File: src/rtl/generic_mem_writer.sv
// Packs a little-endian byte stream into DATA_WIDTH words and writes them to sequential addresses.
// Optional readback check of every word is enabled with `define GENERIC_MEM_WRITER_VERIFY_EN.
module generic_mem_writer #(
  parameter int ADDRESS_WIDTH = 32,
  parameter int DATA_WIDTH    = 32
) (
  input  logic                     i_clk,
  input  logic                     i_rst_n,
  input  logic                     i_start,
  input  logic [ADDRESS_WIDTH-1:0] i_base_addr,
  input  logic [ADDRESS_WIDTH:0]   i_word_count,
  input  logic                     i_byte_valid,
  input  logic [7:0]               i_byte_data,
  output logic                     o_byte_ready,
  output logic [ADDRESS_WIDTH-1:0] o_mem_address,
  output logic [DATA_WIDTH-1:0]    o_mem_write_data,
  output logic                     o_mem_write_en,
  input  logic [DATA_WIDTH-1:0]    i_mem_read_data,
  output logic                     o_busy,
  output logic                     o_done,
  output logic [ADDRESS_WIDTH:0]   o_words_written,
  output logic                     o_verify_error
);

  localparam int BYTES = DATA_WIDTH / 8;
  localparam int IDX_W = (BYTES > 1) ? $clog2(BYTES) : 1;
  localparam logic [IDX_W-1:0] LAST_IDX = IDX_W'(BYTES - 1);

  typedef enum logic [2:0] {
    IDLE     = 3'd0,
    FILL     = 3'd1,
    WRITE    = 3'd2,
    RD_ADDR  = 3'd3,
    RD_CHECK = 3'd4,
    DONE     = 3'd5
  } state_t;

  state_t                 state_reg;
  logic [IDX_W-1:0]       byte_idx_reg;
  logic [ADDRESS_WIDTH:0] count_reg;
  logic [ADDRESS_WIDTH:0] words_next;
  logic                   last_word;
  logic                   verify_error_reg;
  logic [BYTES-1:0]       lane_hit;

  assign words_next = o_words_written + (ADDRESS_WIDTH + 1)'(1);
  assign last_word  = (words_next == count_reg);

  genvar gi;
  generate
    for (gi = 0; gi < BYTES; gi++) begin : g_lane
      assign lane_hit[gi] = (byte_idx_reg == IDX_W'(gi));
    end
  endgenerate

`ifdef GENERIC_MEM_WRITER_VERIFY_EN
  assign o_verify_error = verify_error_reg;
`else
  logic unused_read_data;
  assign unused_read_data = ^i_mem_read_data;
  assign o_verify_error   = 1'b0;
`endif

  always_ff @(posedge i_clk or negedge i_rst_n) begin
    if (!i_rst_n) begin
      state_reg        <= IDLE;
      byte_idx_reg     <= '0;
      count_reg        <= '0;
      verify_error_reg <= 1'b0;
      o_byte_ready     <= 1'b0;
      o_mem_address    <= '0;
      o_mem_write_data <= '0;
      o_mem_write_en   <= 1'b0;
      o_busy           <= 1'b0;
      o_done           <= 1'b0;
      o_words_written  <= '0;
    end else begin
      case (state_reg)
        IDLE: begin
          if (i_start) begin
            o_mem_address    <= i_base_addr;
            count_reg        <= i_word_count;
            o_words_written  <= '0;
            verify_error_reg <= 1'b0;
            byte_idx_reg     <= '0;
            o_busy           <= 1'b1;
            if (i_word_count == '0) begin
              state_reg <= DONE;
              o_done    <= 1'b1;
            end else begin
              state_reg    <= FILL;
              o_byte_ready <= 1'b1;
            end
          end
        end
        FILL: begin
          if (i_byte_valid && o_byte_ready) begin
            for (int i = 0; i < BYTES; i++) begin
              if (lane_hit[i]) o_mem_write_data[8*i +: 8] <= i_byte_data;
            end
            if (byte_idx_reg == LAST_IDX) begin
              byte_idx_reg   <= '0;
              o_byte_ready   <= 1'b0;
              o_mem_write_en <= 1'b1;
              state_reg      <= WRITE;
            end else begin
              byte_idx_reg <= byte_idx_reg + IDX_W'(1);
            end
          end
        end
        WRITE: begin
          o_mem_write_en <= 1'b0;
`ifdef GENERIC_MEM_WRITER_VERIFY_EN
          state_reg <= RD_ADDR;
`else
          o_words_written <= words_next;
          o_mem_address   <= o_mem_address + ADDRESS_WIDTH'(1);
          if (last_word) begin
            state_reg <= DONE;
            o_done    <= 1'b1;
          end else begin
            state_reg    <= FILL;
            o_byte_ready <= 1'b1;
          end
`endif
        end
`ifdef GENERIC_MEM_WRITER_VERIFY_EN
        // Address is held here so the memory registers the read of the word just written.
        RD_ADDR: state_reg <= RD_CHECK;
        RD_CHECK: begin
          if (i_mem_read_data != o_mem_write_data) verify_error_reg <= 1'b1;
          o_words_written <= words_next;
          o_mem_address   <= o_mem_address + ADDRESS_WIDTH'(1);
          if (last_word) begin
            state_reg <= DONE;
            o_done    <= 1'b1;
          end else begin
            state_reg    <= FILL;
            o_byte_ready <= 1'b1;
          end
        end
`endif
        DONE: begin
          o_done    <= 1'b0;
          o_busy    <= 1'b0;
          state_reg <= IDLE;
        end
        default: state_reg <= IDLE;
      endcase
    end
  end

endmodule

File: config.mk
export PLATFORM = asap7
export DESIGN_NAME = generic_mem_writer
export DESIGN_NICKNAME = d
export VERILOG_FILES = /design/src/rtl/generic_mem_writer.sv
export SDC_FILE = /design/constraint.sdc
export NUM_CORES = 1
export LEC_CHECK = 0
export ABC_AREA = 1
export BUFFER_PORTS_ARGS = -buffer_cell BUFx2_ASAP7_75t_R
export CAP_MARGIN = 40
export CORE_ASPECT_RATIO = 1.5
export CORE_MARGIN = 1
export CORE_UTILIZATION = 24
export CORNER = TC
export CTS_BUF_LIST = BUFx4_ASAP7_75t_R BUFx8_ASAP7_75t_R
export CTS_CLUSTER_SIZE = 16
export DETAILED_ROUTE_END_ITERATION = 8
export PLACE_DENSITY_LB_ADDON = 0.05
export SYNTH_ARGS = -nofsm -noshare
export SYNTH_HDL_FRONTEND = slang
export SYNTH_SLANG_ARGS = --single-unit
File: constraint.sdc
# times in ps, capacitances in fF
create_clock -name i_clk -period 1130 [get_ports i_clk]
set_input_delay 226 -clock i_clk [delete_from_list [all_inputs] [get_ports i_clk]]
set_output_delay 226 -clock i_clk [all_outputs]
set_load 1 [all_outputs]
==> results.toml, run 1 <==
[cells_and_area]
area_delta_synth_final_pct = 21.6
fin_cells = 1500
finalInstanceArea_um2 = 157
drive_above_1_share_pct = 23.0
fillers = 2724
nets = 1388
diodes = 0

[route]
wl_mm = 4.00
initialDrtViolationCount = 145
num_vias = 9778
drt_pass1_iterations = 4
routedWlPerCell_um = 2.67
drtAntennaViolNets = 0
viasPerCell = 6.52
drc = 0

[global_routing]
grt_pass1_wl_mm = 5.82
grtUsageTotal_pct = 7.68
grt_max_degree = 75
gr-total-overflow = 0
grt_pass1_vias = 9250

[die]
row_count = 104
io_pins = 211
die_y_um = 30.4
fp.dieW_um = 20.9
start_util_pct = 24.3
fp.coreArea_um2 = 531
die_area_um2 = 637

[timing]
slew_viol_final = 0
worstMarginPinSlew_ps = 239
fmax_ghz = 1.74
setup_violations = 0
fin_worst_skew_ps = 5.50
finalSetupTns_ps = 0
rsz0062_at_grt = "false"
worst_slack_ps = 555
period_share_pct = 50.9
hold_violations = 0
relSlewSlack_pct = 25.2
min_period_ps = 575

[clock_network]
clock-sinks = 139
clock_tree.root_cell = "BUFx8"
cts_hold_buf = 0
post-cts-setup-buffers = 0
clkTransAtPathRegs_ps = 18
cts_made_buffers = 17
cts_tree = "built"
cts_resized = 0
cts_buffer_depth = 2
cts_max_level = 4
clock_latency_ps = 68

[yosys]
synth_warnings = 1
synth-main-ff-cell = "DFFASRHQNx1"
synth_async_sr_flop_share_pct = 100
synth_comb_area_leader = "simple AND/OR/NAND/NOR gates"
ys_seq_area_share_pct = 40.8
synthAdderAreaFrac_pct = 0
synth_top_cell_by_area = "DFFASRHQNx1"
synth_simple_gate_area_share_pct = 26.8
yosysMostFrequentCell = "INVx1"
synth_compound_area_share_pct = 19.8
syn_area_um2 = 129
synth-seq-cells = 139
yosys.area_share.xor_xnor_pct = 3.60
yosysTopAreaCellShare_pct = 40.8
synth_commonest_cells = "INVx1 (173), DFFASRHQNx1 (139), NOR2x1 (128)"
avgSynthCellArea_um2 = 0.132
synthTopCellsByArea = "DFFASRHQNx1 (41%), NOR2x1 (8.7%), NAND2x1 (7.0%)"
syn-instance-count = 981
netlist-cell-type-count = 39

[worst_setup_path]
path_cells = "BUFx2 > AND2x2 > INVx1 > BUFx3 > OR3x1 > OA211x2"
critPathKind = "input port to flop"
critPathCaptureType = "flop"
cp_slowest_cell = "AND2x2"
required_ps = 1189
crit_path_max_incr_delay_ps = 117
crit_fanout = 42
start_kind = "input port"
worstPathArrival_ps = 634

[placed_design]
port_buffers = 177
dpl-instance-area_um2 = 151
gp_congestion = 0.561
place_ws_ps = 479
dp_cells = 1468
dp_hpwl_mm = 2.95

[power]
leakagePower_uw = 0.102
total_power_uw = 666
peakVddDrop_uv = 1260
power_density_mw_per_mm2 = 4240

[flow_run]
maxCapViolCount = 0

[status]
status = "complete, no violations"

[min_path]
hold_class = "flop to flop"
## worst paths after layout
kind / start / end / slack (ps) / cells after the start
min in group asynchronous: i_rst_n / o_mem_write_data[3]$_DFFE_PN0P_ / 168 / 1
worst max register to register: o_words_written[0]$_DFFE_PN0P_ / o_byte_ready$_DFFE_PN0P_ / 643 / 15
worst min-delay path: o_mem_address[7]$_DFFE_PN0P_ / o_mem_address[7]$_DFFE_PN0P_ / 58 / 1
max in group asynchronous: i_rst_n / o_words_written[3]$_DFFE_PN0P_ / 779 / 2
worst min register to register: o_mem_address[7]$_DFFE_PN0P_ / o_mem_address[7]$_DFFE_PN0P_ / 58 / 1
worst max-delay path: i_start / o_mem_address[5]$_DFFE_PN0P_ / 555 / 6
## critical path: cells and delay by family
| kind | cells | cell delay, ps |
|---|---|---|
| buffers and inverters | 3 | 196 |
| AND/OR/NAND/NOR | 2 | 155 |
| AO/OA/AOI/OAI | 1 | 37 |
## final cells by class
cell class,instances,area (µm²),area share (%)
Tie cell,140,6.12,3.90
Multi-Input combinational cell,621,64.9,41.3
Tap cell,208,6.07,3.86
Inverter,176,7.74,4.93
Timing Repair Buffer,184,13.8,8.81
Sequential cell,139,52.7,33.6
Clock inverter,15,2.65,1.69
Clock buffer,17,2.97,1.89
## layer usage
metal / global-route usage (%) / up-vias / wire length [µm] / part of all wire, %
M6: 0 / 0 / 0 / 0
M7: 0 / - / 0 / 0
M4: 2.69 / 89 / 272 / 6.8
M5: 2.51 / 0 / 139 / 3.5
M1: - / 3646 / - / -
M3: 15.9 / 399 / 2010 / 50
M2: 16.3 / 5644 / 1580 / 39
## cells in the final DEF, fill, tap and decap left out, types with 36 or more instances in the layout
cell / count
TIEHIx1: 139
NOR2x1: 128
OAI21x1: 45
AO32x1: 36
AO21x1: 87
BUFx2: 176
DFFASRHQNx1: 139
NAND2x1: 103
AND3x1: 37
INVx1: 173
## logic make-up (layout without fill, tap and decap cells)
| kind of cell | count (synthesis) | count (layout) |
|---|---|---|
| AND/OR/NAND/NOR | 355 | 355 |
| AO/OA/AOI/OAI | 237 | 237 |
| buffers and inverters | 219 | 392 |
| flip-flops | 139 | 139 |
| XOR/XNOR | 29 | 29 |
| other | 2 | 140 |
## report_power, final
| part | switching, µW | internal [µW] | leakage, µW |
|---|---|---|---|
| Clock | 72.9 | 59.7 | 0.00608 |
| Combinational | 147 | 137 | 0.0733 |
| Sequential | 45.2 | 203 | 0.0231 |
## per-stage QoR
step | utilization [%] | hold WS (ps)
after floorplan | - | 56.0
after global placement | 28.5 | 59.2
after detailed placement | 28.5 | 58.6
after CTS | 29.6 | 59.0
after global routing | 29.6 | 61.7
final | 29.6 | 58.3
No activity file was read; power rests on OpenSTA's default activity.
==> run 2: changes to the inputs <==
Clock period 1130 ps to 480 ps, I/O delays scaled along.
==> run 2 against run 1 <==
  * Setup slack worse by 520 ps
  * Largest cell class unchanged
  * Hold slack worse by 13 ps
  * Critical endpoint is now o_byte_ready$_DFFE_PN0P_
  * Clock skew down 0.41 ps
==> results.toml, run 2 (synthesis results as in run 1) <==
[status]
status = "complete, no violations"

[timing]
relSlewSlack_pct = 19.9
period_share_pct = 93.0
min_period_ps = 446
fin_worst_skew_ps = 5.09
rsz0062_at_grt = "false"
whs_ps = 45.4
worst_slack_ps = 33.7
slew_viol_final = 0
finalSetupTns_ps = 0
hold_violations = 0
setup_violations = 0
worstMarginPinSlew_ps = 256
fmax_ghz = 2.24

[route]
routedWlPerCell_um = 2.65
drtAntennaViolNets = 0
drc = 0
wl_mm = 4.01
viasPerCell = 6.51
num_vias = 9847
drt_pass1_iterations = 4
initialDrtViolationCount = 178

[clock_network]
cts_resized = 0
cts_tree = "built"
cts_made_buffers = 17
cts_hold_buf = 0
clkTransAtPathRegs_ps = 22
clock_latency_ps = 67
clock-sinks = 139
cts_max_level = 4
post-cts-setup-buffers = 0
clock_tree.root_cell = "BUFx8"
cts_buffer_depth = 2

[power]
power_density_mw_per_mm2 = 9980
total_power_uw = 1570
peakVddDrop_uv = 2840
leakagePower_uw = 0.104

[global_routing]
m4_usage_pct = 2.64
grtUsageTotal_pct = 7.67
grt_pass1_vias = 9299
grt.busiest_layer = "M3"
grt_use_m3_pct = 16.6
use_m2_pct = 16.1
grt_max_degree = 73
grt_pass1_wl_mm = 5.79
gr-total-overflow = 0

[die]
die_y_um = 30.4
io_pins = 211
start_util_pct = 24.3
row_count = 104
die_area_um2 = 637
fp.dieW_um = 20.9
fp.coreArea_um2 = 531

[worst_setup_path]
startpoint = "o_words_written[4]$_DFFE_PN0P_"
endpoint = "o_byte_ready$_DFFE_PN0P_"
cp.depth = 15
crit_path_max_incr_delay_ps = 83
r2r_slack_ps = 34
crit_family = "simple AND/OR/NAND/NOR gates"
worstReg2RegStart = "o_words_written[4]$_DFFE_PN0P_"
critPathMostFrequentCell = "NAND2x1"
required_ps = 526
path_cells = "NOR2x1 > NAND2x1 > NOR2x2 > BUFx3 > NAND2x1 > OAI21x1 > NAND2x1 > XOR2x2 > NAND2x1 > NOR2x1 > NAND3x1 > NOR2x1 > AOI21x1 > NAND2x1 > AOI21x1"
reg2reg_to = "o_byte_ready$_DFFE_PN0P_"
start_kind = "flop"
crit_fanout = 6
critPathBufInv = 1
critPathKind = "flop to flop"
critPathCaptureType = "flop"
worstPathArrival_ps = 492
rr_worst_depth = 15
cp_slowest_cell = "DFFASRHQNx1"

[placed_design]
dp_hpwl_mm = 2.99
dp_cells = 1481
gp_congestion = 0.553
port_buffers = 177
place_ws_ps = 34.2

[cells_and_area]
final_common_cell = "BUFx2"
area_delta_synth_final_pct = 22.0
final_cell_mix = "BUFx2 (176), INVx1 (173), DFFASRHQNx1 (139), TIEHIx1 (139), NOR2x1 (128)"
drive_above_1_share_pct = 23.8
nets = 1401
diodes = 0
fin_cells = 1513

[min_path]
hold_class = "input port to async pin"

[flow_run]
maxCapViolCount = 0
==> run 2: cell count changes in the layout (fill, tap and decap cells not counted) <==
cell,change
BUFx16f,-1
BUFx3,+13
BUFx6f,+1
CKINVDCx5p33,-3
CKINVDCx6p67,+1
INVx2,-1
INVx3,+1
INVx4,+1
INVx5,+1
INVx6,-1
INVx8,+1
==> run 2: cell type report <==
class / instances / area (µm²)
clock buffers: 17 / 2.97
clock inverters: 15 / 2.27
fillers: 2725 / 373
inverters: 176 / 7.74
multi-input cells: 621 / 64.9
flip-flops and latches: 139 / 52.7
well taps: 208 / 6.07
tie cells: 140 / 6.12
repair buffers: 197 / 14.8
==> run 2: layer usage <==
metal / wire (µm) / part of all wire [%]
M2: 1550 / 39
M4: 283 / 7.1
M7: 0 / 0
M6: 0 / 0
M3: 2080 / 52
M5: 90 / 2.2
==> run 2: stage by stage <==
step / utilization [%] / cell area [µm²]
after floorplan: - / 135
after global placement: 28.7 / 152
after detailed placement: 28.7 / 152
after CTS: 29.7 / 158
after global routing: 29.7 / 158
final: 29.7 / 158
==> run 2: worst min path at each step <==
| stage | from | to | cells past startpoint |
|---|---|---|---|
| floorplan | o_mem_address[7]$_DFFE_PN0P_ | o_mem_address[7]$_DFFE_PN0P_ | 1 |
| global placement | o_mem_address[7]$_DFFE_PN0P_ | o_mem_address[7]$_DFFE_PN0P_ | 1 |
| detailed placement | o_mem_address[7]$_DFFE_PN0P_ | o_mem_address[7]$_DFFE_PN0P_ | 1 |
| CTS | i_base_addr[31] | o_mem_address[31]$_DFFE_PN0P_ | 3 |
| global route | i_rst_n | o_mem_write_data[0]$_DFFE_PN0P_ | 1 |
| finish | i_rst_n | o_mem_write_data[14]$_DFFE_PN0P_ | 1 |
==> run 2: where the power goes <==
| group | total [µW] | switching [µW] | internal, µW | leakage [µW] |
|---|---|---|---|---|
| registers | 585 | 106 | 479 | 0.0231 |
| clock network | 311 | 170 | 141 | 0.00614 |
| logic | 676 | 351 | 325 | 0.0748 |
| total | 1570 | 627 | 945 | 0.104 |
==> run 3: changes to the inputs <==
Settings changed: CELL_PAD_IN_SITES_DETAIL_PLACEMENT from default to 0, CELL_PAD_IN_SITES_GLOBAL_PLACEMENT from default to 2, CORE_MARGIN 1 to default, CTS_CLUSTER_DIAMETER from default to 10.
==> run 3 against run 2 <==
  * Critical path type unchanged
  * Combinational power about the same
  * Power decreased by 0.98%
  * Register-to-register slack worse by 4 ps
==> results.toml, run 3 (synthesis results as in run 1) <==
[status]
status = "complete, no violations"

[flow_run]
maxCapViolCount = 0

[global_routing]
grt.busiest_layer = "M2"
m4_usage_pct = 2.81
grtUsageTotal_pct = 7.80
grt_use_m3_pct = 16.4
grt_pass1_vias = 9099
grt_max_degree = 62
use_m2_pct = 16.4
gr-total-overflow = 0
grt_pass1_wl_mm = 5.85

[worst_setup_path]
start_kind = "flop"
crit_fanout = 6
critPathMostFrequentCell = "NAND2x1"
rr_worst_depth = 15
critPathKind = "flop to flop"
required_ps = 524
crit_path_max_incr_delay_ps = 77
path_cells = "NOR2x2 > NAND2x2 > NOR2x2 > BUFx3 > NAND2x1 > OAI21x1 > NAND2x1 > XOR2x2 > NAND2x1 > NOR2x1 > NAND3x1 > NOR2x1 > AOI21x1 > NAND2x1 > AOI21x1"
critPathCaptureType = "flop"
cp_slowest_cell = "DFFASRHQNx1"
worstPathArrival_ps = 494

[die]
fp.dieW_um = 20.9
io_pins = 211
start_util_pct = 24.3
row_count = 104
fp.coreArea_um2 = 531
die_y_um = 30.4
die_area_um2 = 637

[min_path]
hold_class = "input port to async pin"

[route]
routedWlPerCell_um = 2.68
viasPerCell = 6.37
wl_m4_um = 273
wl_m3_mm = 2.07
m2_length_mm = 1.58
drc = 0
drt_pass1_iterations = 3
wl_mm = 4.06
num_vias = 9644
drtAntennaViolNets = 0
initialDrtViolationCount = 156

[placed_design]
dp_hpwl_mm = 3.12
gp_congestion = 0.558
port_buffers = 177

[clock_network]
cts_tree = "built"
cts_made_buffers = 17
cts_resized = 0
clock_tree.root_cell = "BUFx8"
cts_hold_buf = 0
cts_buffer_depth = 2
clock_latency_ps = 67
cts_max_level = 4
clkTransAtPathRegs_ps = 19
clock-sinks = 139
post-cts-setup-buffers = 0

[cells_and_area]
final_cell_mix = "BUFx2 (176), INVx1 (173), DFFASRHQNx1 (139), TIEHIx1 (139), NOR2x1 (128)"
area_delta_synth_final_pct = 21.5
post-route-util_pct = 29.6
nets = 1403
multi_input_area_um2 = 64.9
drive_above_1_share_pct = 23.9
diodes = 0
final_common_cell = "BUFx2"
regArea_um2 = 52.7
fillers = 2681

[timing]
relSlewSlack_pct = 31.8
setup_violations = 0
worstMarginPinSlew_ps = 218
slew_viol_final = 0
fmax_ghz = 2.22
min_period_ps = 450
hold_violations = 0
period_share_pct = 93.7
rsz0062_at_grt = "false"
fin_worst_skew_ps = 4.97
finalSetupTns_ps = 0

[power]
power_density_mw_per_mm2 = 9920
peakVddDrop_uv = 2280
leakagePower_uw = 0.104
## run 3: final timing paths
kind / from / end / slack (ps)
worst max-delay path: o_words_written[1]$_DFFE_PN0P_ / o_byte_ready$_DFFE_PN0P_ / 30
worst min-delay path: i_rst_n / o_mem_write_data[1]$_DFFE_PN0P_ / 40
worst max register to register: o_words_written[1]$_DFFE_PN0P_ / o_byte_ready$_DFFE_PN0P_ / 30
worst min register to register: o_mem_address[7]$_DFFE_PN0P_ / o_mem_address[7]$_DFFE_PN0P_ / 59
max in group asynchronous: i_rst_n / o_words_written[6]$_DFFE_PN0P_ / 298
min in group i_clk: i_base_addr[30] / o_mem_address[30]$_DFFE_PN0P_ / 49
## run 3: layout make-up
cell class              count  share of cell area, %
clock buffers              19                   2.07
clock inverters            13                  0.734
inverters                 176                   4.93
multi-input cells         621                   41.4
flip-flops and latches    139                   33.6
well taps                 208                   3.87
tie cells                 140                   3.90
repair buffers            199                   9.54
## run 3: per-stage QoR
step / total power, µW / setup WS, ps / hold WS, ps / instances / area [µm²]
final: 1560 / 30.1 / 40.4 / 1515 / 157
after global routing: 1630 / 3.63 / 38.7 / 1515 / 157
after CTS: 1580 / 22.7 / 42.9 / 1515 / 157
after detailed placement: 1280 / 25.7 / 59.0 / 1483 / 153
after global placement: 1280 / 23.9 / 58.6 / 1483 / 153
after floorplan: 1090 / 69.6 / 56.0 / 1119 / 135
## run 3: where the power goes
group / switching, µW / leakage, µW / internal [µW]
Clock: 153 / 0.00577 / 143
Combinational: 350 / 0.0754 / 325
Sequential: 105 / 0.0231 / 479
Total: 609 / 0.104 / 948
## run 3: critical path, delay by kind of cell (launching register included)
family	cells	cell delay, ps
and+or+nand+nor	10	229
DFF	1	77
AOI/OAI and AO/OA	3	51
buffers and inverters	1	35
xor gates and xnor gates	1	30
## run 3: per-layer routing
layer	share of wire (%)	vias up
M1	-	3676
M2	39	5511
M3	51	371
M4	6.7	86
M5	3.3	0
M6	0	0
M7	0	-
